--- src/rtl/traffic_pkg.sv ---
// Shared types for the intersection phase sequencer.
// Light encodings, phase state codes and approach direction.
package traffic_pkg;

    localparam logic [1:0] RED    = 2'b00;
    localparam logic [1:0] GREEN  = 2'b01;
    localparam logic [1:0] YELLOW = 2'b10;

    typedef enum logic [2:0] {
        ALL_RED   = 3'd0,
        NS_GREEN  = 3'd1,
        NS_YELLOW = 3'd2,
        EW_GREEN  = 3'd3,
        EW_YELLOW = 3'd4,
        PED_WALK  = 3'd5
    } phase_e;

    typedef enum logic {
        NS = 1'b0,
        EW = 1'b1
    } dir_e;

endpackage

--- src/rtl/traffic_phase_scheduler_phase_timer.sv ---
// Per-phase tick counter: cleared on phase change, saturating on tick.
// Ports: clk, rst_n, clr, tick, dur (phase length) -> tcnt, expire.
module phase_timer #(
    parameter int TW = 8
) (
    input  logic          clk,
    input  logic          rst_n,
    input  logic          clr,
    input  logic          tick,
    input  logic [TW-1:0] dur,
    output logic [TW-1:0] tcnt,
    output logic          expire
);

    localparam logic [TW-1:0] ONE = TW'(1);

    always_ff @(posedge clk or negedge rst_n) begin
        if (!rst_n) begin
            tcnt <= '0;
        end else if (clr) begin
            tcnt <= '0;
        end else if (tick && (tcnt != '1)) begin
            tcnt <= tcnt + ONE;
        end
    end

    // The last tick of a D-tick phase is the one seen with tcnt == D-1.
    assign expire = tick && (tcnt == (dur - ONE));

endmodule

--- src/rtl/traffic_phase_scheduler.sv ---
// Actuated two-road intersection sequencer with pedestrian walk phase.
// Ports: clk, rst_n, tick, ns_req, ew_req, ped_btn -> ns_light, ew_light,
//        walk, ped_pend, phase (current state code).
module traffic_phase_scheduler
    import traffic_pkg::*;
#(
    parameter int TW        = 8,
    parameter int MIN_GREEN = 4,
    parameter int MAX_GREEN = 10,
    parameter int YELLOW_T  = 3,
    parameter int ALLRED_T  = 2,
    parameter int WALK_T    = 5
) (
    input  logic       clk,
    input  logic       rst_n,
    input  logic       tick,
    input  logic       ns_req,
    input  logic       ew_req,
    input  logic       ped_btn,
    output logic [1:0] ns_light,
    output logic [1:0] ew_light,
    output logic       walk,
    output logic       ped_pend,
    output logic [2:0] phase
);

    localparam logic [TW-1:0] MIN_M1 = TW'(MIN_GREEN - 1);
    localparam logic [TW-1:0] MAX_D  = TW'(MAX_GREEN);
    localparam logic [TW-1:0] YEL_D  = TW'(YELLOW_T);
    localparam logic [TW-1:0] RED_D  = TW'(ALLRED_T);
    localparam logic [TW-1:0] WALK_D = TW'(WALK_T);

    phase_e        state;
    phase_e        state_n;
    dir_e          next_dir;
    logic          walk_done;
    logic          clr;
    logic          expire;
    logic          min_ok;
    logic [TW-1:0] dur;
    logic [TW-1:0] tcnt;

    phase_timer #(
        .TW(TW)
    ) u_timer (
        .clk    (clk),
        .rst_n  (rst_n),
        .clr    (clr),
        .tick   (tick),
        .dur    (dur),
        .tcnt   (tcnt),
        .expire (expire)
    );

    assign min_ok = tick && (tcnt >= MIN_M1);
    assign clr    = (state_n != state);
    assign phase  = state;

    always_comb begin
        state_n = state;
        dur     = '0;
        case (state)
            ALL_RED: begin
                dur = RED_D;
                if (expire) begin
                    if (ped_pend && !walk_done) begin
                        state_n = PED_WALK;
                    end else if (next_dir == NS) begin
                        state_n = NS_GREEN;
                    end else begin
                        state_n = EW_GREEN;
                    end
                end
            end
            NS_GREEN: begin
                // With no conflicting demand NS rests green indefinitely.
                if (min_ok && (ew_req || ped_pend)) begin
                    state_n = NS_YELLOW;
                end
            end
            NS_YELLOW: begin
                dur = YEL_D;
                if (expire) begin
                    state_n = ALL_RED;
                end
            end
            EW_GREEN: begin
                dur = MAX_D;
                if (expire ||
                    (min_ok && (!ew_req || ns_req || ped_pend))) begin
                    state_n = EW_YELLOW;
                end
            end
            EW_YELLOW: begin
                dur = YEL_D;
                if (expire) begin
                    state_n = ALL_RED;
                end
            end
            PED_WALK: begin
                dur = WALK_D;
                if (expire) begin
                    state_n = ALL_RED;
                end
            end
            default: begin
                state_n = ALL_RED;
            end
        endcase
    end

    always_ff @(posedge clk or negedge rst_n) begin
        if (!rst_n) begin
            state     <= ALL_RED;
            next_dir  <= NS;
            walk_done <= 1'b0;
            ped_pend  <= 1'b0;
            ns_light  <= RED;
            ew_light  <= RED;
            walk      <= 1'b0;
        end else begin
            state <= state_n;

            if (clr && (state_n == NS_GREEN)) begin
                next_dir  <= EW;
                walk_done <= 1'b0;
            end else if (clr && (state_n == EW_GREEN)) begin
                next_dir  <= NS;
                walk_done <= 1'b0;
            end else if (clr && (state == PED_WALK)) begin
                walk_done <= 1'b1;
            end

            // Entering the walk consumes the request, even if pressed now.
            if (clr && (state_n == PED_WALK)) begin
                ped_pend <= 1'b0;
            end else if (ped_btn && (state != PED_WALK)) begin
                ped_pend <= 1'b1;
            end

            // Lights track the state being entered on this edge.
            ns_light <= (state_n == NS_GREEN)  ? GREEN  :
                        (state_n == NS_YELLOW) ? YELLOW : RED;
            ew_light <= (state_n == EW_GREEN)  ? GREEN  :
                        (state_n == EW_YELLOW) ? YELLOW : RED;
            walk     <= (state_n == PED_WALK);
        end
    end

endmodule

--- config.mk ---
export PLATFORM = ihp-sg13g2
export DESIGN_NAME = traffic_phase_scheduler
export DESIGN_NICKNAME = d
export VERILOG_FILES = /design/src/rtl/traffic_pkg.sv /design/src/rtl/traffic_phase_scheduler_phase_timer.sv /design/src/rtl/traffic_phase_scheduler.sv
export SDC_FILE = /design/constraint.sdc
export NUM_CORES = 1
export LEC_CHECK = 0
export BUFFER_PORTS_ARGS = -buffer_cell sg13g2_buf_2
export CORE_MARGIN = 18
export CORE_UTILIZATION = 26
export DETAILED_ROUTE_END_ITERATION = 7
export GPL_TIMING_DRIVEN = 0
export PLACE_DENSITY = 0.53
export RECOVER_POWER = 100
export SKIP_CTS_REPAIR_TIMING = 1
export SYNTH_ARGS = -nofsm -noshare
export SYNTH_HDL_FRONTEND = slang
export SYNTH_HIERARCHICAL = 1
export SYNTH_SLANG_ARGS = --single-unit
--- constraint.sdc ---
create_clock -name clk -period 3.1 [get_ports clk]
set_clock_uncertainty 0.05 [all_clocks]
set_input_delay 0 -clock clk [delete_from_list [all_inputs] [get_ports clk]]
set_output_delay 0 -clock clk [all_outputs]
set_load 0.1 [all_outputs]
--- ihp-sg13g2_excerpts/config.mk ---
# From ihp-sg13g2/config.mk (excerpt)
# The design's config.mk overrides what is set with ?=.
export DONT_USE_CELLS += \
sg13g2_lgcp_1 \
sg13g2_sighold \
sg13g2_slgcp_1 \
sg13g2_dfrbp_2
export IO_PLACER_V ?= Metal2
export IO_PLACER_H ?= Metal3
export CORE_MARGIN ?= 17.5
export PLACE_DENSITY ?= 0.65
export MIN_ROUTING_LAYER    ?= Metal2
export MAX_ROUTING_LAYER    ?= Metal5
--- ihp-sg13g2_excerpts/tech.lef ---
# From ihp-sg13g2/lef/sg13g2_tech.lef (excerpt)
LAYER Metal1
  TYPE ROUTING ;
  DIRECTION HORIZONTAL ;
  PITCH 0.42 ;
  WIDTH 0.16 ;
END Metal1
LAYER Metal2
  TYPE ROUTING ;
  DIRECTION VERTICAL ;
  PITCH 0.48 ;
  WIDTH 0.20 ;
END Metal2
LAYER Metal3
  TYPE ROUTING ;
  DIRECTION HORIZONTAL ;
  PITCH 0.42 ;
  WIDTH 0.20 ;
END Metal3
LAYER Metal4
  TYPE ROUTING ;
  DIRECTION VERTICAL ;
  PITCH 0.48 ;
  WIDTH 0.20 ;
END Metal4
LAYER Metal5
  TYPE ROUTING ;
  DIRECTION HORIZONTAL ;
  PITCH 0.42 ;
  WIDTH 0.20 ;
END Metal5
# From ihp-sg13g2/lef/sg13g2_stdcell.lef (excerpt)
SITE CoreSite
  CLASS CORE ;
  SIZE 0.48 BY 3.78 ;
END CoreSite
--- ihp-sg13g2_excerpts/setRC.tcl ---
# From ihp-sg13g2/setRC.tcl (excerpt)
# Resistance in kohm and capacitance in pF, per um of wire. Final timing uses extracted values instead.
set_layer_rc -layer Metal2 -resistance 2.53519E-03 -capacitance 1.69121E-04
set_layer_rc -layer Metal3 -resistance 1.54329E-03 -capacitance 1.82832E-04
set_layer_rc -layer Metal4 -resistance 6.31424E-04 -capacitance 1.66454E-04
set_layer_rc -layer Metal5 -resistance 6.84051E-04 -capacitance 8.57431E-05
set_wire_rc -signal -resistance 2.07259E-03 -capacitance 1.73072E-04
set_wire_rc -clock -resistance 2.48603E-03 -capacitance 1.44812E-04
--- ihp-sg13g2_excerpts/cells.lib ---
/* Excerpt of the cell library that the flow read, with its values unchanged. It holds, for a
   selection of cell families, the type with the most total area after synthesis of run 1. Some
   cells of the worst setup path after layout of run 1 are included. Delay tables are given for some
   arcs of that path, cut to the rows and columns near its slews and loads. Of an arc's conditions,
   only those that set its delay on the path are kept. Further tables are examples, with their first
   few index points only. Other cells, attributes and tables are omitted. */
/* ihp-sg13g2/lib/sg13g2_stdcell_typ_1p20V_25C.lib */
library (sg13g2_stdcell_typ_1p20V_25C) {
  delay_model : table_lookup;
  capacitive_load_unit (1,pf);
  leakage_power_unit : "1pW";
  time_unit : "1ns";
  voltage_unit : "1V";
  input_threshold_pct_fall : 50;
  input_threshold_pct_rise : 50;
  nom_temperature : 25;
  nom_voltage : 1.2;
  output_threshold_pct_fall : 50;
  output_threshold_pct_rise : 50;
  slew_lower_threshold_pct_fall : 20;
  slew_lower_threshold_pct_rise : 20;
  slew_upper_threshold_pct_fall : 80;
  slew_upper_threshold_pct_rise : 80;
  operating_conditions (sg13g2_stdcell_typ_1p20V_25C) {
    process : 1;
    temperature : 25;
    voltage : 1.2;
  }
  power_lut_template (POWER_7x7ds1) {
    variable_1 : input_transition_time;
    variable_2 : total_output_net_capacitance;
  }
  lu_table_template (TIMING_DELAY_7x7ds1) {
    variable_1 : input_net_transition;
    variable_2 : total_output_net_capacitance;
  }
  power_lut_template (passive_POWER_7x1ds1) {
    variable_1 : input_transition_time;
  }
  cell (sg13g2_a21oi_1) {
    area : 9.072;
    cell_leakage_power : 114.477;
    pin (Y) {
      direction : "output";
      function : "!((A1*A2)+B1)";
      max_capacitance : 0.3;
      timing () {
        related_pin : "B1";
        timing_sense : negative_unate;
        timing_type : combinational;
        when : "(A1 * !A2)";
        cell_fall (TIMING_DELAY_7x7ds1) {
          index_1 ("0.0186, 0.0966");
          index_2 ("0.001, 0.0234");
          values ( \
            "0.0222611, 0.0743531", \
            "0.0440485, 0.120523" \
          );
        }
      }
    }
    pin (A1) {
      direction : "input";
      capacitance : 0.00301392;
    }
    pin (A2) {
      direction : "input";
      capacitance : 0.00304949;
    }
    pin (B1) {
      direction : "input";
      capacitance : 0.00287829;
    }
  }
  cell (sg13g2_buf_1) {
    area : 7.2576;
    pin (X) {
      direction : "output";
      function : "A";
      max_capacitance : 0.3;
      timing () {
        related_pin : "A";
        timing_sense : positive_unate;
        timing_type : combinational;
        cell_rise (TIMING_DELAY_7x7ds1) {
          index_1 ("0.0186, 0.0966, 0.174, 0.3294");
          index_2 ("0.001, 0.0234, 0.039, 0.0648");
          values ( \
            "0.0497009, 0.115315, 0.158891, 0.230819", \
            "0.0829743, 0.149228, 0.192875, 0.26469", \
            "0.103788, 0.170779, 0.214343, 0.286279", \
            "0.132908, 0.202704, 0.246186, 0.317797" \
          );
        }
      }
    }
    pin (A) {
      direction : "input";
      capacitance : 0.00226339;
    }
  }
  cell (sg13g2_dfrbpq_1) {
    area : 48.9888;
    cell_leakage_power : 510.516;
    pin (Q) {
      direction : "output";
      function : "IQ";
      max_capacitance : 0.3;
      timing () {
        related_pin : "CLK";
        timing_sense : non_unate;
        timing_type : rising_edge;
        cell_rise (TIMING_DELAY_7x7ds1) {
          index_1 ("0.0186, 0.0966, 0.174");
          index_2 ("0.001, 0.0234, 0.039");
          values ( \
            "0.156312, 0.221556, 0.264872", \
            "0.193883, 0.259702, 0.303134", \
            "0.219552, 0.28525, 0.328671" \
          );
        }
      }
    }
    pin (CLK) {
      direction : "input";
      capacitance : 0.00276968;
      internal_power () {
        rise_power (passive_POWER_7x1ds1) {
          index_1 ("0.0186, 0.0966, 0.174");
          values ( \
            "0.0110468, 0.0106605, 0.0106869" \
          );
        }
      }
    }
    pin (D) {
      direction : "input";
      capacitance : 0.00141962;
    }
    pin (RESET_B) {
      direction : "input";
      capacitance : 0.00508666;
    }
    ff (IQ,IQN) {
      clear : "RESET_B'";
      clocked_on : "CLK";
      next_state : "D";
    }
  }
  cell (sg13g2_nor2_1) {
    area : 7.2576;
    cell_leakage_power : 82.9235;
    pin (Y) {
      direction : "output";
      function : "!(A+B)";
      max_capacitance : 0.3;
      internal_power () {
        related_pin : "B";
        rise_power (POWER_7x7ds1) {
          index_1 ("0.0186, 0.0966, 0.174");
          index_2 ("0.001, 0.0234");
          values ( \
            "0.00214703, 0.00254861", \
            "0.00206685, 0.00230515", \
            "0.00221496, 0.00228389" \
          );
        }
      }
    }
    pin (A) {
      direction : "input";
      capacitance : 0.00304068;
    }
    pin (B) {
      direction : "input";
      capacitance : 0.00291906;
    }
  }
  cell (sg13g2_nor4_2) {
    area : 21.7728;
    pin (Y) {
      direction : "output";
      function : "!(A+B+C+D)";
      max_capacitance : 0.6;
      timing () {
        related_pin : "A";
        timing_sense : negative_unate;
        timing_type : combinational;
        cell_rise (TIMING_DELAY_7x7ds1) {
          index_1 ("0.0966, 0.174, 0.3294");
          index_2 ("0.001, 0.0468");
          values ( \
            "0.13666, 0.41212", \
            "0.153314, 0.431654", \
            "0.175937, 0.465974" \
          );
        }
      }
    }
    pin (A) {
      direction : "input";
      capacitance : 0.00575888;
    }
    pin (B) {
      direction : "input";
      capacitance : 0.00571716;
    }
    pin (C) {
      direction : "input";
      capacitance : 0.00567206;
    }
    pin (D) {
      direction : "input";
      capacitance : 0.00553397;
    }
  }
  cell (sg13g2_o21ai_1) {
    area : 9.072;
    pin (Y) {
      direction : "output";
      function : "!((A1+A2)*B1)";
      max_capacitance : 0.3;
      timing () {
        related_pin : "A2";
        timing_sense : negative_unate;
        timing_type : combinational;
        cell_fall (TIMING_DELAY_7x7ds1) {
          index_1 ("0.0186, 0.0966");
          index_2 ("0.001, 0.0234");
          values ( \
            "0.0393224, 0.133673", \
            "0.0625656, 0.168741" \
          );
        }
      }
    }
    pin (A1) {
      direction : "input";
      capacitance : 0.00337155;
    }
    pin (A2) {
      direction : "input";
      capacitance : 0.0033406;
    }
    pin (B1) {
      direction : "input";
      capacitance : 0.00320963;
    }
  }
}
# == Yosys cells after proc, flatten, opt, wreduce, memory -nomap -nowiden ==
# Cells that the tools add are included.
# Widths: inputs -> output; s select.
# word_totals
register_bits,19
# classes
n_lt_le_gt_ge,1
muxes,21
addsub,2
reduce_logical,24
n_eq_ne,14
# op_table
cell,count
$mux 8,2
$pmux 4 s4,1
$mux 3,5
$eq 3x2->1 const B,4
$eq 3x3->1 const B,4
$pmux 3 s4,1
$logic_and 1x1->1,11
$mux 2,5
$add 8x1->8 const B,1
$eq 8x8->1,1
$ge 8x2->1 const B,1
$ne 8x8->1 const B,1
$mux 1,7
$eq 3x1->1 const B,2
$reduce_bool 2->1,3
$sub 4x1->5 const B,1
$logic_or 1x1->1,4
$logic_not 3->1,1
$ne 3x3->1,1
$ne 3x3->1 const B,1
$reduce_bool 3->1,1
$reduce_or 3->1,1
$logic_not 1->1,2
$reduce_or 2->1,1

# == Longest topological paths before layout ==
# Gate-level depths: netlist of run 1.
# depth
depth_word,14
ltp_mapped,15
depth_no_buf,14

# == By module ==
# The synthesis of run 1 kept the hierarchy.
# by_module_without_submodules
mod,n_inst,area_per_inst_um2,cells_per_inst,seq_area_each_um2
traffic_phase_scheduler,1,1172.0,83,538.9
phase_timer,1,1034.2,69,391.9

# == Worst setup path before layout of run 1 ==
# No wires, ideal clock.
# synth_path
kind,register to register
from,reg state[0] (netlist: phase[0])
to,reg next_dir
t_arrival_ns,2.504
synth_period_minus_slack_ns,2.673
path_buffers,1
required_time_ns,2.931
setup_slack_ns,0.427
stages_incl_launch_ff,15
cell_sequence,dfrbpq_1 -> buf_1 -> inv_1 -> nor2_1 -> a21oi_1 -> nor4_2 -> nand2_2 -> nor3_2 -> o21ai_1 -> a221oi_1 -> nand2_1 -> nor3_1 -> a221oi_1 -> and3_1 -> a21o_1
# synth_between
elab_chain_cells,12
word_cells_on_any_way,25
classes_between,add/sub: 1; eq/ne: 9; mux: 7; reduce/logical: 8
# synth_rtl
element,line_no,text
start: declaration,traffic_phase_scheduler.sv:33,phase_e state;
start signal: assignment,traffic_phase_scheduler.sv:122,state <= state_n;
$eq 3x3->1 or $eq 3x2->1 (tied branches),traffic_phase_scheduler.sv:62,case (state)
$reduce_or 2->1 (no line),-,
$pmux 4 s4 *,traffic_phase_scheduler.sv:62,
named net dur[1],traffic_phase_scheduler.sv:40,logic [TW-1:0] dur;
$sub 4x1->5 *,traffic_phase_scheduler_phase_timer.sv:28,assign expire = tick && (tcnt == (dur - ONE));
$eq 8x8->1 *,traffic_phase_scheduler_phase_timer.sv:28,
$logic_and 1x1->1 *,traffic_phase_scheduler_phase_timer.sv:28,
named net expire,traffic_phase_scheduler.sv:38,logic expire;
$logic_or 1x1->1,traffic_phase_scheduler.sv:89,if (expire ||
$mux 3,traffic_phase_scheduler.sv:89,
$pmux 3 s4 *,traffic_phase_scheduler.sv:62,
$ne 3x3->1 (tied with other cells),traffic_phase_scheduler.sv:56,assign clr = (state_n != state);
"$logic_and 1x1->1, on equally long branches","traffic_phase_scheduler.sv:124, traffic_phase_scheduler.sv:127",
$mux 1 or $reduce_bool 2->1 (tied branches),-,
end signal: assignment,traffic_phase_scheduler.sv:115,next_dir <= NS;
end signal: assignment,traffic_phase_scheduler.sv:125,next_dir <= EW;
end signal: assignment,traffic_phase_scheduler.sv:128,next_dir <= NS;
end: declaration,traffic_phase_scheduler.sv:35,dir_e next_dir;
# Mark *: on every way through the listed nets, which the timed path passes. The rest lies on a longest branch.
# A chain may end at the register's enable or synchronous reset.

# == Final worst setup path of run 1 ==
# layout_path
from,reg state[0] (netlist: phase[0])
to,reg next_dir
# layout_between
elab_chain_cells,12
word_cells_on_any_way,25
classes_between,add/sub: 1; eq/ne: 9; mux: 7; reduce/logical: 8
# layout_rtl
element,line_no,text
$eq 3x3->1 or $eq 3x2->1 (tied branches),traffic_phase_scheduler.sv:62,
$reduce_or 2->1 (no line),-,
$pmux 4 s4 *,traffic_phase_scheduler.sv:62,
named net dur[1],traffic_phase_scheduler.sv:40,
$sub 4x1->5 *,traffic_phase_scheduler_phase_timer.sv:28,
$eq 8x8->1 *,traffic_phase_scheduler_phase_timer.sv:28,
$logic_and 1x1->1 *,traffic_phase_scheduler_phase_timer.sv:28,
named net expire,traffic_phase_scheduler.sv:38,
$logic_or 1x1->1,traffic_phase_scheduler.sv:89,
$mux 3,traffic_phase_scheduler.sv:89,
$pmux 3 s4 *,traffic_phase_scheduler.sv:62,
$ne 3x3->1 *,traffic_phase_scheduler.sv:56,
named net clr,traffic_phase_scheduler.sv:37,logic clr;
"$logic_and 1x1->1, on equally long branches","traffic_phase_scheduler.sv:124, traffic_phase_scheduler.sv:127",
$mux 1 or $reduce_bool 2->1 (tied branches),-,
# Marked as above.

# == Cells and area after synthesis of run 1, for the excerpt's cell types ==
# synth_cells_by_type
lib_cell,count,total_area_um2
dfrbpq_1,19,930.8
nor2_1,20,145.2
a21oi_1,14,127.0
o21ai_1,13,117.9
nor4_2,2,43.5
buf_1,1,7.3
other types (26),83,834.5
total,152,2206.2

# == Cell delays on the worst setup path of the routed design of run 1 ==
# Extracted parasitics: loads include the wires, and delays are computed at the effective capacitance, not at the whole load.
# layout_launch
kind,register to register
launch_clk_at_ns,0.1856
# layout_arcs
lib_cell,arc,edges,input_wire_delay_ns,input_slew_ns,fanout,load_pF,arc_delay_ns,out_arrival_ns
dfrbpq_1,CLK->Q,rise->rise,0.0000,0.0393,2,0.0070,0.1837,0.3693
buf_1,A->X,rise->rise,0.0000,0.0386,3,0.0118,0.0899,0.4592
buf_1,A->X,rise->rise,0.0001,0.0566,8,0.0325,0.1570,0.6162
inv_1,A->Y,rise->fall,0.0003,0.1381,5,0.0220,0.1304,0.7469
nor2_1,B->Y,fall->rise,0.0001,0.1051,2,0.0080,0.1058,0.8528
a21oi_1,B1->Y,rise->fall,0.0000,0.0939,4,0.0209,0.1103,0.9632
nor4_2,A->Y,fall->rise,0.0002,0.1377,4,0.0191,0.2550,1.2183
nand2_1,A->Y,rise->fall,0.0003,0.2159,3,0.0162,0.1691,1.3877
nor3_2,B->Y,fall->rise,0.0002,0.1377,1,0.0044,0.1128,1.5007
o21ai_1,A2->Y,rise->fall,0.0000,0.0759,1,0.0048,0.0737,1.5744
a221oi_1,B2->Y,fall->rise,0.0000,0.0577,1,0.0035,0.1444,1.7188
buf_1,A->X,rise->rise,0.0000,0.1138,5,0.0244,0.1567,1.8755
or2_1,A->X,rise->rise,0.0004,0.1062,1,0.0046,0.1073,1.9832
a21oi_1,B1->Y,rise->fall,0.0000,0.0315,1,0.0037,0.0327,2.0159
o21ai_1,A1->Y,fall->rise,0.0000,0.0605,8,0.0432,0.3771,2.3930
and3_1,C->X,rise->rise,0.0002,0.4443,2,0.0081,0.2277,2.6208
a21o_1,A2->X,rise->rise,0.0001,0.0568,1,0.0026,0.1060,2.7270
# layout_capture
t_arrival_ns,2.7270
required_time_ns,3.1232
setup_slack_ns,0.3962

==> results.txt, run 1 <==
Outcome: complete, no violations
Largest net degree at the start of global routing: 9
Final worst-path cycle share: 0.872
Gate power share: 0.284
Slowest CP cell: o21ai_1
Port Buffers: 14
Initial antenna violation count: 0
Crit path kind: reg -> reg
Seq cells post-synth: 19
TritonCTS buffer count: 5
Sw power: 0.254 mW
Mean post-synth cell area: 14.5 um2
XOR/XNOR Fraction of Synth Area: 0.0395
Main synth FF type: dfrbpq_1
Least-Margin Pin Slew: 0.444 ns
Compound-cell area share of the yosys netlist: 0.157
Most used cell, CP: buf_1
DRT Pass-1 Iters: 4
Crit path cell chain: buf_1 > buf_1 > inv_1 > nor2_1 > a21oi_1 > nor4_2 > nand2_1 > nor3_2 > o21ai_1 > a221oi_1 > buf_1 > or2_1 > a21oi_1 > o21ai_1 > and3_1 > a21o_1
CP Data Arrival Time: 2.73 ns
Int Pwr: 0.552 mW
First-pass GRT wire length: 6.34 mm
TNS Setup: 0 ns
Diode count: 0
Sw frac: 0.315
Fin nets: 197
Critical Path RT: 3.12 ns
Routed WL per cell: 20.8 um
Reg2Reg Depth: 16
Congestion Overflow GR: 0
Worst-path clk slew: 0.04 ns
Main combinational cell family by area after synthesis: simple AND/OR/NAND/NOR gates
Die X: 128 um
Syn Std Cell Area: 0.00221 mm2
Final Non-Filler Cells: 190
Clk Latency, worst-skew pair: 0.19 ns
Global-route usage over all layers: 0.0359
Sequential share of power: 0.571
MaxCap Viol Count: 0
Placed cells: 181
Fin. max-slew vios: 0
Core Footprint: 0.00832 mm2
Simple logic cell fraction of the synthesized area: 0.342
Final WL: 3.95 mm
TritonCTS clock tree: done
Mux cell area share after synthesis: 0.00822
Number of max-fanout violations in the final report: 0
Crit path launch type: flip-flop
Max Freq: 0.370 GHz
H-tree levels: 2
Final setup fails: 0
Rows: 24
Drt via density: 5.84
Die Ht: 128 um
PwrDens: 318 mW/mm2
Fraction of layout cells with a size suffix above 1: 0.0789
Number of global-route vias before repair: 1106
Area fraction of the dominant cell type after synthesis: 0.422
Vias: 1109
Critical path endpoint category: flip-flop
Power share of the clock group: 0.144
Synth warnings: 4
Tap Cells: 0
Post-synth cell types: 32
Worst hold stages: 3
Relative slew slack: 0.823
Sequential area share after synthesis: 0.422
Top Ports: 15
Post-route antenna net violation count: 0
Min-delay worst type: in -> reg
Post-layout minimum cycle time: 2.70 ns
DP Wirelength: 3.11 mm
Lkg Pwr: 363 nW
Die area: 0.0164 mm2
Ranking of synthesized cells by area: dfrbpq_1, nor2_1, a21oi_1, o21ai_1, nand2_1
Residual DRC: 0
Largest area contributor in the netlist: dfrbpq_1
Root buffer cell: buf_4
Initial Utilization: 0.265
CTS sink count: 19
Initial DRC Count: 65
Unrepaired setup endpoints after global routing: no
Maximum VDD drop: 1.79 mV
Util after Layout: 0.304
Maximum clock path buffer count: 2
Area grow syn2layout: 14.7%
CP Max Fanout: 8
WHS: 0.0214 ns
Crit-path max cell delay: 0.38 ns
Cells after synthesis: 152
Routability cong.: 0.473
Final hold violation count: 0
cells by family after synthesis:
group | after synthesis
buf+inv | 11
other cells | 1
simple gates | 79
xor+xnor | 6
compound gates | 35
flops | 19
mux | 1
flip-flops by register name, indices dropped and copies added (netlist names):
signal,flops
walk,1
ns_light,2
ew_light,2
next_dir,1
phase,3
walk_done,1
ped_pend,1
u_timer/tcnt,8
synthesized netlist by cell type (all sizes together), types with 2 or more instances:
cell type and instances:
dfrbpq 19, a221oi 3, a22oi 3, nor2b 5
and3 4, nand3b 3, nand2b 8, nor2 21
or2 3, o21ai 13, nand2 11, and4 3
nor3 5, and2 4, nand3 5, inv 10
a21oi 14, nor4 3, a21o 2, nand4 2
xor2 4, xnor2 2, or3 2
metal layers:
metal | vias up | global-route usage | routed length, um
Metal4 | 0 | 0 | 51
Metal1 | 610 | - | -
Metal3 | 8 | 0.0602 | 1760
Metal5 | - | 0 | 0
Metal2 | 491 | 0.0865 | 2140
through the flow:
step | area [um2] | power [mW] | setup slack, ns
2_1_floorplan | 2270 | 0.639 | 0.427
3_3_place_gp | 2400 | 0.692 | 0.234
3_5_place_dp | 2440 | 0.697 | 0.196
4_1_cts | 2520 | 0.814 | 0.178
5_1_grt | 2530 | 0.850 | 0.125
6_report | 2530 | 0.806 | 0.396
worst max-delay path: cells and delay by family, from the launching register on:
family | cells | cell delay, ns
AOI/OAI and AO/OA | 6 | 0.84
buffers and inverters | 4 | 0.54
DFF | 1 | 0.18
and+or+nand+nor | 6 | 0.98
area by class of cell:
class	instances	area, um2
Buffer	1	7.26
Timing Repair Buffer	23	185
Tie cell	10	72.6
Sequential cell	19	931
Multi-Input combinational cell	121	1200
Inverter	10	54.4
Fill cell	593	5790
Clock inverter	1	5.44
Clock buffer	5	72.6
power by group through the flow:
stage                     sequential, mW  clock, mW  combinational [mW]
after detailed placement           0.464          0               0.233
final                              0.460      0.116               0.229
after global placement             0.474          0               0.218
after floorplan                    0.510          0               0.129
after global routing               0.470      0.128               0.252
after CTS                          0.462      0.120               0.232
layout by cell type (no fill, tap or decap), types with 5 or more instances in the layout:
| cell type | n |
|---|---|
| o21ai_1 | 13 |
| dfrbpq_1 | 19 |
| buf_1 | 18 |
| buf_4 | 5 |
| inv_1 | 11 |
| nand2b_1 | 8 |
| nand2_1 | 11 |
| nand3_1 | 5 |
| nor2b_1 | 5 |
| a21oi_1 | 14 |
| buf_2 | 5 |
| tielo | 10 |
| nor2_1 | 20 |
final timing paths:
check | from | to | slack, ns
max in group asynchronous | rst_n | ew_light[0] | 2.34
min in group asynchronous | rst_n | u_timer/tcnt[0] | 0.18
min reg2reg | walk_done | walk_done | 0.27
min | tick | u_timer/tcnt[0] | 0.02
max | phase[0] | next_dir | 0.40
max reg2reg | phase[0] | next_dir | 0.40
(Power assumes the default switching activity.)
==> run 2: changes to the inputs <==
--- a/config.mk
+++ b/config.mk
@@ -11,9 +11,7 @@
 export DETAILED_ROUTE_END_ITERATION = 7
 export GPL_TIMING_DRIVEN = 0
 export PLACE_DENSITY = 0.53
-export RECOVER_POWER = 100
 export SKIP_CTS_REPAIR_TIMING = 1
 export SYNTH_ARGS = -nofsm -noshare
 export SYNTH_HDL_FRONTEND = slang
-export SYNTH_HIERARCHICAL = 1
 export SYNTH_SLANG_ARGS = --single-unit
==> run 2 against run 1 <==
Against the previous run: routed wire length up 3.0%; power up 42%; clock power up 6%; via count down 0.99%; critical path depth down 7; sequential share of layout area up 0.59 points; sequential power about the same.
==> results.txt, run 2 <==
Least-Margin Pin Slew: 0.348 ns (was 0.444 ns)
Post-synth cell types: 31 (was 32)
TNS Setup: 0 ns (unchanged)
TritonCTS clock tree: done (unchanged)
Crit path launch type: flip-flop (unchanged)
MaxCap Viol Count: 0 (unchanged)
Gate power share: 0.488 (was 0.284)
Min-delay worst type: in -> reg (unchanged)
Placed cells: 167 (was 181)
Worst hold stages: 4 (was 3)
Most frequent cells in the layout: nor2_1, dfrbpq_1, buf_2 (was nor2_1, dfrbpq_1, buf_1)
Final Non-Filler Cells: 174 (was 190)
Sequential area share after synthesis: 0.418 (was 0.422)
Die Ht: 129 um (was 128 um)
Fraction of layout cells with a size suffix above 1: 0.172 (was 0.0789)
Root buffer cell: buf_4 (unchanged)
Worst-path clk slew: 0.04 ns (about the same)
Routability cong.: 0.477 (was 0.473)
Final worst-path cycle share: 0.620 (was 0.872)
Top-count cell post-synth: nor2_1 (unchanged)
CP Data Arrival Time: 1.95 ns (was 2.73 ns)
Sw power: 0.463 mW (was 0.254 mW)
Main synth FF type: dfrbpq_1 (unchanged)
Tap Cells: 0 (unchanged)
Rows: 24 (unchanged)
Crit path cell chain: buf_8 > buf_8 > buf_1 > nor3_1 > nand2_1 > and4_2 > or4_1 > a221oi_1 > a21o_1 (was buf_1 > buf_1 > inv_1 > nor2_1 > a21oi_1 > nor4_2 > nand2_1 > nor3_2 > o21ai_1 > a221oi_1 > buf_1 > or2_1 > a21oi_1 > o21ai_1 > and3_1 > a21o_1)
Unrepaired setup endpoints after global routing: no (unchanged)
Seq cells post-synth: 19 (unchanged)
Top reg by flops: u_timer.tcnt (was u_timer/tcnt)
Maximum VDD drop: 1.62 mV (was 1.79 mV)
First-pass GRT wire length: 6.54 mm (was 6.34 mm)
Syn nets: 153
Power share of the clock group: 0.107 (was 0.144)
Post-layout minimum cycle time: 1.92 ns (was 2.70 ns)
Routed WL per cell: 23.4 um (was 20.8 um)
Top delay family on crit path: simple AND/OR/NAND/NOR gates (unchanged)
Mean post-synth cell area: 15.1 um2 (was 14.5 um2)
PwrDens: 459 mW/mm2 (was 318 mW/mm2)
Lkg Pwr: 375 nW (was 363 nW)
Die area: 0.0165 mm2 (was 0.0164 mm2)
Buf/Inv on CP: 3 (was 4)
Largest area contributor in the netlist: dfrbpq_1 (unchanged)
Number of max-fanout violations in the final report: 0 (unchanged)
Ranking of synthesized cells by area: dfrbpq_1, nor2_1, buf_8, nand2_1, a21oi_1 (was dfrbpq_1, nor2_1, a21oi_1, o21ai_1, nand2_1)
Final setup fails: 0 (unchanged)
Residual DRC: 0 (unchanged)
DRT Pass-1 Iters: 4 (unchanged)
TritonCTS buffer count: 5 (unchanged)
Number of global-route vias before repair: 1175 (was 1106)
H-tree levels: 2 (unchanged)
Initial antenna violation count: 0 (unchanged)
Critical path endpoint category: flip-flop (unchanged)
Core Footprint: 0.00836 mm2 (was 0.00832 mm2)
Initial Utilization: 0.266 (was 0.265)
Int Pwr: 0.681 mW (was 0.552 mW)
Initial DRC Count: 46 (was 65)
Diode count: 0 (unchanged)
Final hold violation count: 0 (unchanged)
Slowest CP cell: nor3_1 (was o21ai_1)
DP Wirelength: 3.09 mm (was 3.11 mm)
Die X: 129 um (was 128 um)
Area fraction of the dominant cell type after synthesis: 0.418 (was 0.422)
Most used cell, CP: buf_8 (was buf_1)
Critical Path RT: 3.13 ns (was 3.12 ns)
Cells after synthesis: 147 (was 152)
Clk Latency, worst-skew pair: 0.19 ns (about the same)
Drt via density: 6.31 (was 5.84)
Synth warnings: 1 (was 4)
Syn Std Cell Area: 0.00223 mm2 (was 0.00221 mm2)
Fin nets: 181 (was 197)
Area grow syn2layout: 11.9% (was 14.7%)
Most common cell after layout, fill and taps aside: nor2_1 (unchanged)
Maximum clock path buffer count: 2 (unchanged)
Congestion Overflow GR: 0 (unchanged)
Crit-path max cell delay: 0.31 ns (was 0.38 ns)
CTS sink count: 19 (unchanged)
Reg2Reg Depth: 9 (was 16)
Relative slew slack: 0.861 (was 0.823)
CP Depth: 9 (was 16)
Final WL: 4.07 mm (was 3.95 mm)
Fin. max-slew vios: 0 (unchanged)
Max Freq: 0.521 GHz (was 0.370 GHz)
Sw frac: 0.405 (was 0.315)
Sequential share of power: 0.404 (was 0.571)
Crit path kind: reg -> reg (unchanged)
Largest net degree at the start of global routing: 9 (unchanged)
Outcome: complete, no violations (unchanged)
Vias: 1098 (was 1109)
Post-route antenna net violation count: 0 (unchanged)
CP Max Fanout: 8 (unchanged)
Port Buffers: 14 (unchanged)
Global-route usage over all layers: 0.0366 (was 0.0359)
Number of flip-flops in the largest register: 8 (unchanged)
List of most frequent post-synthesis cells: nor2_1, dfrbpq_1, nand2_1 (was nor2_1, dfrbpq_1, a21oi_1)
Top Ports: 15 (unchanged)
## run 2: changes by cell type after synthesis, moves of 3 or more
cell,delta
nand4_1,+3
buf_8,+4
nand2b_1,-5
nand2_1,+3
o21ai_1,-5
nand3b_1,-3
a21oi_1,-4
## run 2: layer usage
metal   global-route usage  up-vias  wire length [um]
Metal1                   -      587                 -
Metal2              0.0811      505              2010
Metal3              0.0667        6              2010
Metal4                   0        0                47
Metal5                   0        -                 0
## run 2: per-stage QoR
stage / area (um2) / power [mW] / utilization / setup WS, ns / hold WS (ns)
final: 2490 / 1.14 / 0.298 / 1.18 / 0.0331
after global routing: 2490 / 1.22 / 0.298 / 0.980 / 0.0362
after CTS: 2470 / 1.15 / 0.296 / 1.19 / -0.0661
after detailed placement: 2400 / 1.03 / 0.287 / 1.22 / 0.137
after global placement: 2350 / 1.02 / 0.281 / 1.33 / 0.142
after floorplan: 2230 / 0.911 / - / 1.21 / 0.0470
## run 2: power by group through the flow
stage          registers, mW  clock network (mW)  logic (mW)
2_1_floorplan          0.597                   0       0.314
3_3_place_gp           0.467                   0       0.555
3_5_place_dp           0.469                   0       0.559
4_1_cts                0.464               0.126       0.562
5_1_grt                0.470               0.138       0.614
6_report               0.463               0.123       0.559
## run 2: cell families (layout without fill, tap and decap cells)
logic type / after synthesis / after routing / share of synthesized area
buffers and inverters: 15 / 42 / 0.0734
XOR/XNOR: 7 / 7 / 0.0456
AO/OA/AOI/OAI: 29 / 29 / 0.140
multiplexers: 1 / 1 / 0.00815
flip-flops: 19 / 19 / 0.418
AND/OR/NAND/NOR: 76 / 76 / 0.315
## run 2: worst paths after layout
check / startpoint / end / slack (ns)
max: phase[1] / next_dir / 1.18
min: tick / u_timer.tcnt[4] / 0.03
max reg2reg: phase[1] / next_dir / 1.18
min reg2reg: walk_done / walk_done / 0.25
max in group asynchronous: rst_n / ns_light[0] / 2.62
min in group asynchronous: rst_n / phase[1] / 0.07
## run 2: tightest hold or removal path, delay by kind of cell
kind          cells  cell delay, ns
xor+xnor          1            0.08
buf+inv           1            0.08
simple gates      2            0.09
## run 2: cell type report
| class | instances | area (um2) |
|---|---|---|
| Buffer | 5 | 109 |
| Fill cell | 584 | 5870 |
| Clock inverter | 1 | 5.44 |
| Timing Repair Buffer | 21 | 187 |
| Sequential cell | 19 | 931 |
| Inverter | 10 | 54.4 |
| Clock buffer | 5 | 72.6 |
| Multi-Input combinational cell | 113 | 1130 |
==> run 3: changes to the inputs <==
==> constraint.sdc (replaced) <==
create_clock -name clk -period 1.8 [get_ports clk]
set_clock_uncertainty 0.05 [all_clocks]
set_input_delay 0 -clock clk [delete_from_list [all_inputs] [get_ports clk]]
set_output_delay 0 -clock clk [all_outputs]
set_load 0.1 [all_outputs]
==> run 3 against run 2 <==
Against the previous run: combinational power grew 81%; final area increased by 4.4%; sequential share of layout area down 1.4 points; non-clock buffer count rose by 5; first-iteration DRC count down 2.2%; worst setup slack worse by 1.1 ns; global-route usage grew 0.051 points; final cell count up 4.0%; critical path type unchanged; largest cell class unchanged.
==> results.txt, run 3 (synthesized netlist as in run 2, its figures left out) <==
Sw power: 0.814 mW (was 0.463 mW)
Final setup fails: 0 (unchanged)
Initial Utilization: 0.266 (unchanged)
Relative slew slack: 0.906 (was 0.861)
Tap Cells: 0 (unchanged)
Routability cong.: 0.477 (about the same)
Core Footprint: 0.00836 mm2 (unchanged)
Hold EP: u_timer.tcnt[4] (unchanged)
Outcome: complete, no violations (unchanged)
Buf/Inv on CP: 4 (was 3)
Fin nets: 186 (was 181)
Worst hold stages: 4 (unchanged)
Crit-path max cell delay: 0.26 ns (was 0.31 ns)
Final WL: 4.18 mm (was 4.07 mm)
Diode count: 0 (unchanged)
DRT Pass-1 Iters: 4 (unchanged)
Vias: 1129 (was 1098)
Die X: 129 um (unchanged)
Residual DRC: 0 (unchanged)
TritonCTS clock tree: done (unchanged)
Rows: 24 (unchanged)
Largest net degree at the start of global routing: 9 (unchanged)
Initial DRC Count: 45 (was 46)
Maximum clock path buffer count: 2 (unchanged)
Top delay family on crit path: simple AND/OR/NAND/NOR gates (unchanged)
Area grow syn2layout: 16.8% (was 11.9%)
Final hold violation count: 0 (unchanged)
Power share of the clock group: 0.109 (was 0.107)
Least-Margin Pin Slew: 0.236 ns (was 0.348 ns)
Reg-to-reg critical path startpoint: phase[1] (unchanged)
Die Ht: 129 um (unchanged)
Worst-path clk slew: 0.04 ns (about the same)
Reg2Reg Depth: 10 (was 9)
Total Power: 2.03 mW (was 1.14 mW)
Global-route usage over all layers: 0.0371 (was 0.0366)
Fraction of layout cells with a size suffix above 1: 0.238 (was 0.172)
Metal3 wire len: 1.97 mm (was 2.01 mm)
Post-route antenna net violation count: 0 (unchanged)
CTS sink count: 19 (unchanged)
Sequential share of power: 0.395 (was 0.404)
Drt via density: 6.24 (was 6.31)
Reg-to-reg slack, setup: 0.09 ns (was 1.18 ns)
Congestion Overflow GR: 0 (unchanged)
MaxCap Viol Count: 0 (unchanged)
Root buffer cell: buf_4 (unchanged)
Critical path endpoint category: flip-flop (unchanged)
H-tree levels: 2 (unchanged)
Initial antenna violation count: 0 (unchanged)
Int Pwr: 1.22 mW (was 0.681 mW)
Top routing layer in use: Metal5 (was Metal4)
Fin. max-slew vios: 0 (unchanged)
Min-delay worst type: in -> reg (unchanged)
Gate power share: 0.496 (was 0.488)
DR WL Metal4: 95 um (was 47 um)
TNS Setup: 0 ns (unchanged)
PwrDens: 782 mW/mm2 (was 459 mW/mm2)
Post-Layout Inst Area: 0.00260 mm2 (was 0.00249 mm2)
WL Metal2: 2.10 mm (was 2.01 mm)
Fill cell count: 590 (was 584)
Hold path start: tick (unchanged)
TritonCTS buffer count: 5 (unchanged)
CP Max Fanout: 8 (unchanged)
Lkg Pwr: 366 nW (was 375 nW)
Critical Path RT: 1.81 ns (was 3.13 ns)
Sequential Area: 936 um2 (was 931 um2)
Number of global-route vias before repair: 1162 (was 1175)
Top reg by flops: u_timer.tcnt (unchanged)
Number of flip-flops in the largest register: 8 (unchanged)
Setup slack at placement: -0.0812 ns (was 1.22 ns)
Final worst-path cycle share: 0.951 (was 0.620)
Post-layout minimum cycle time: 1.71 ns (was 1.92 ns)
Crit path kind: reg -> reg (unchanged)
Die area: 0.0165 mm2 (unchanged)
DP Wirelength: 3.11 mm (was 3.09 mm)
Number of max-fanout violations in the final report: 0 (unchanged)
Crit path cell chain: buf_8 > buf_8 > buf_1 > nor2_2 > a221oi_1 > or4_2 > or4_1 > a221oi_1 > buf_2 > nor2b_1 (was buf_8 > buf_8 > buf_1 > nor3_1 > nand2_1 > and4_2 > or4_1 > a221oi_1 > a21o_1)
Slowest CP cell: or4_2 (was nor3_1)
Placed inst area: 0.00240 mm2 (about the same)
Maximum VDD drop: 3.82 mV (was 1.62 mV)
Port Buffers: 14 (unchanged)
Crit path launch type: flip-flop (unchanged)
Most common cell after layout, fill and taps aside: nor2_1 (unchanged)
R2r endpoint: walk (was next_dir)
CP Data Arrival Time: 1.73 ns (was 1.95 ns)
Max Freq: 0.584 GHz (was 0.521 GHz)
Sw frac: 0.400 (was 0.405)
Top Ports: 15 (unchanged)
First-pass GRT wire length: 6.72 mm (was 6.54 mm)
Most frequent cells in the layout: nor2_1, dfrbpq_1, buf_2 (unchanged)
Multi-input gate area: 0.00116 mm2 (was 0.00113 mm2)
Routed WL per cell: 23.1 um (was 23.4 um)
Setup WS post-layout: 0.0882 ns (was 1.18 ns)
Clk Latency, worst-skew pair: 0.19 ns (about the same)
[run 3: worst reg2reg max path, stage delays in order (launching register included)]
cell	delay [ns]
dfrbpq_2	0.19
buf_8	0.08
buf_8	0.07
buf_1	0.14
nor2_2	0.10
a221oi_1	0.11
or4_2	0.26
or4_1	0.21
a221oi_1	0.14
buf_2	0.13
nor2b_1	0.09
[run 3: per-layer routing]
metal,vias to the layer above,track usage
Metal5,-,0
Metal4,2,0
Metal1,599,-
Metal2,509,0.0832
Metal3,19,0.0669
[run 3: through the flow]
step / util / std cells / hold slack [ns]
after floorplan: - / 147 / 0.0470
after global placement: 0.282 / 161 / 0.143
after detailed placement: 0.287 / 167 / 0.134
after CTS: 0.298 / 175 / -0.0745
after global routing: 0.311 / 181 / 0.0408
final: 0.311 / 181 / 0.0373
[run 3: final cells by class]
| type | count | area share |
|---|---|---|
| inverter | 10 | 0.0209 |
| clock buffer | 7 | 0.0335 |
| buffer | 5 | 0.0419 |
| timing repair buffer | 26 | 0.0956 |
| clock inverter | 1 | 0.00209 |
| sequential | 19 | 0.360 |
| multi-input combinational | 113 | 0.446 |
[run 3: worst max path at each step]
| stage | start | cells past startpoint | endpoint |
|---|---|---|---|
| global route | phase[1] | 10 | walk |
| global placement | u_timer.tcnt[4] | 7 | next_dir |
| detailed placement | phase[2] | 9 | next_dir |
| CTS | phase[2] | 9 | next_dir |
| finish | phase[1] | 10 | walk |
| floorplan | phase[2] | 8 | next_dir |
[run 3: power groups by stage]
stage                     clock network, mW  logic [mW]  registers (mW)
after CTS                             0.230       0.967           0.806
after global routing                  0.252        1.11           0.817
after detailed placement                  0       0.963           0.813
final                                 0.222        1.01           0.803
after floorplan                           0       0.538            1.03
after global placement                    0       0.957           0.810
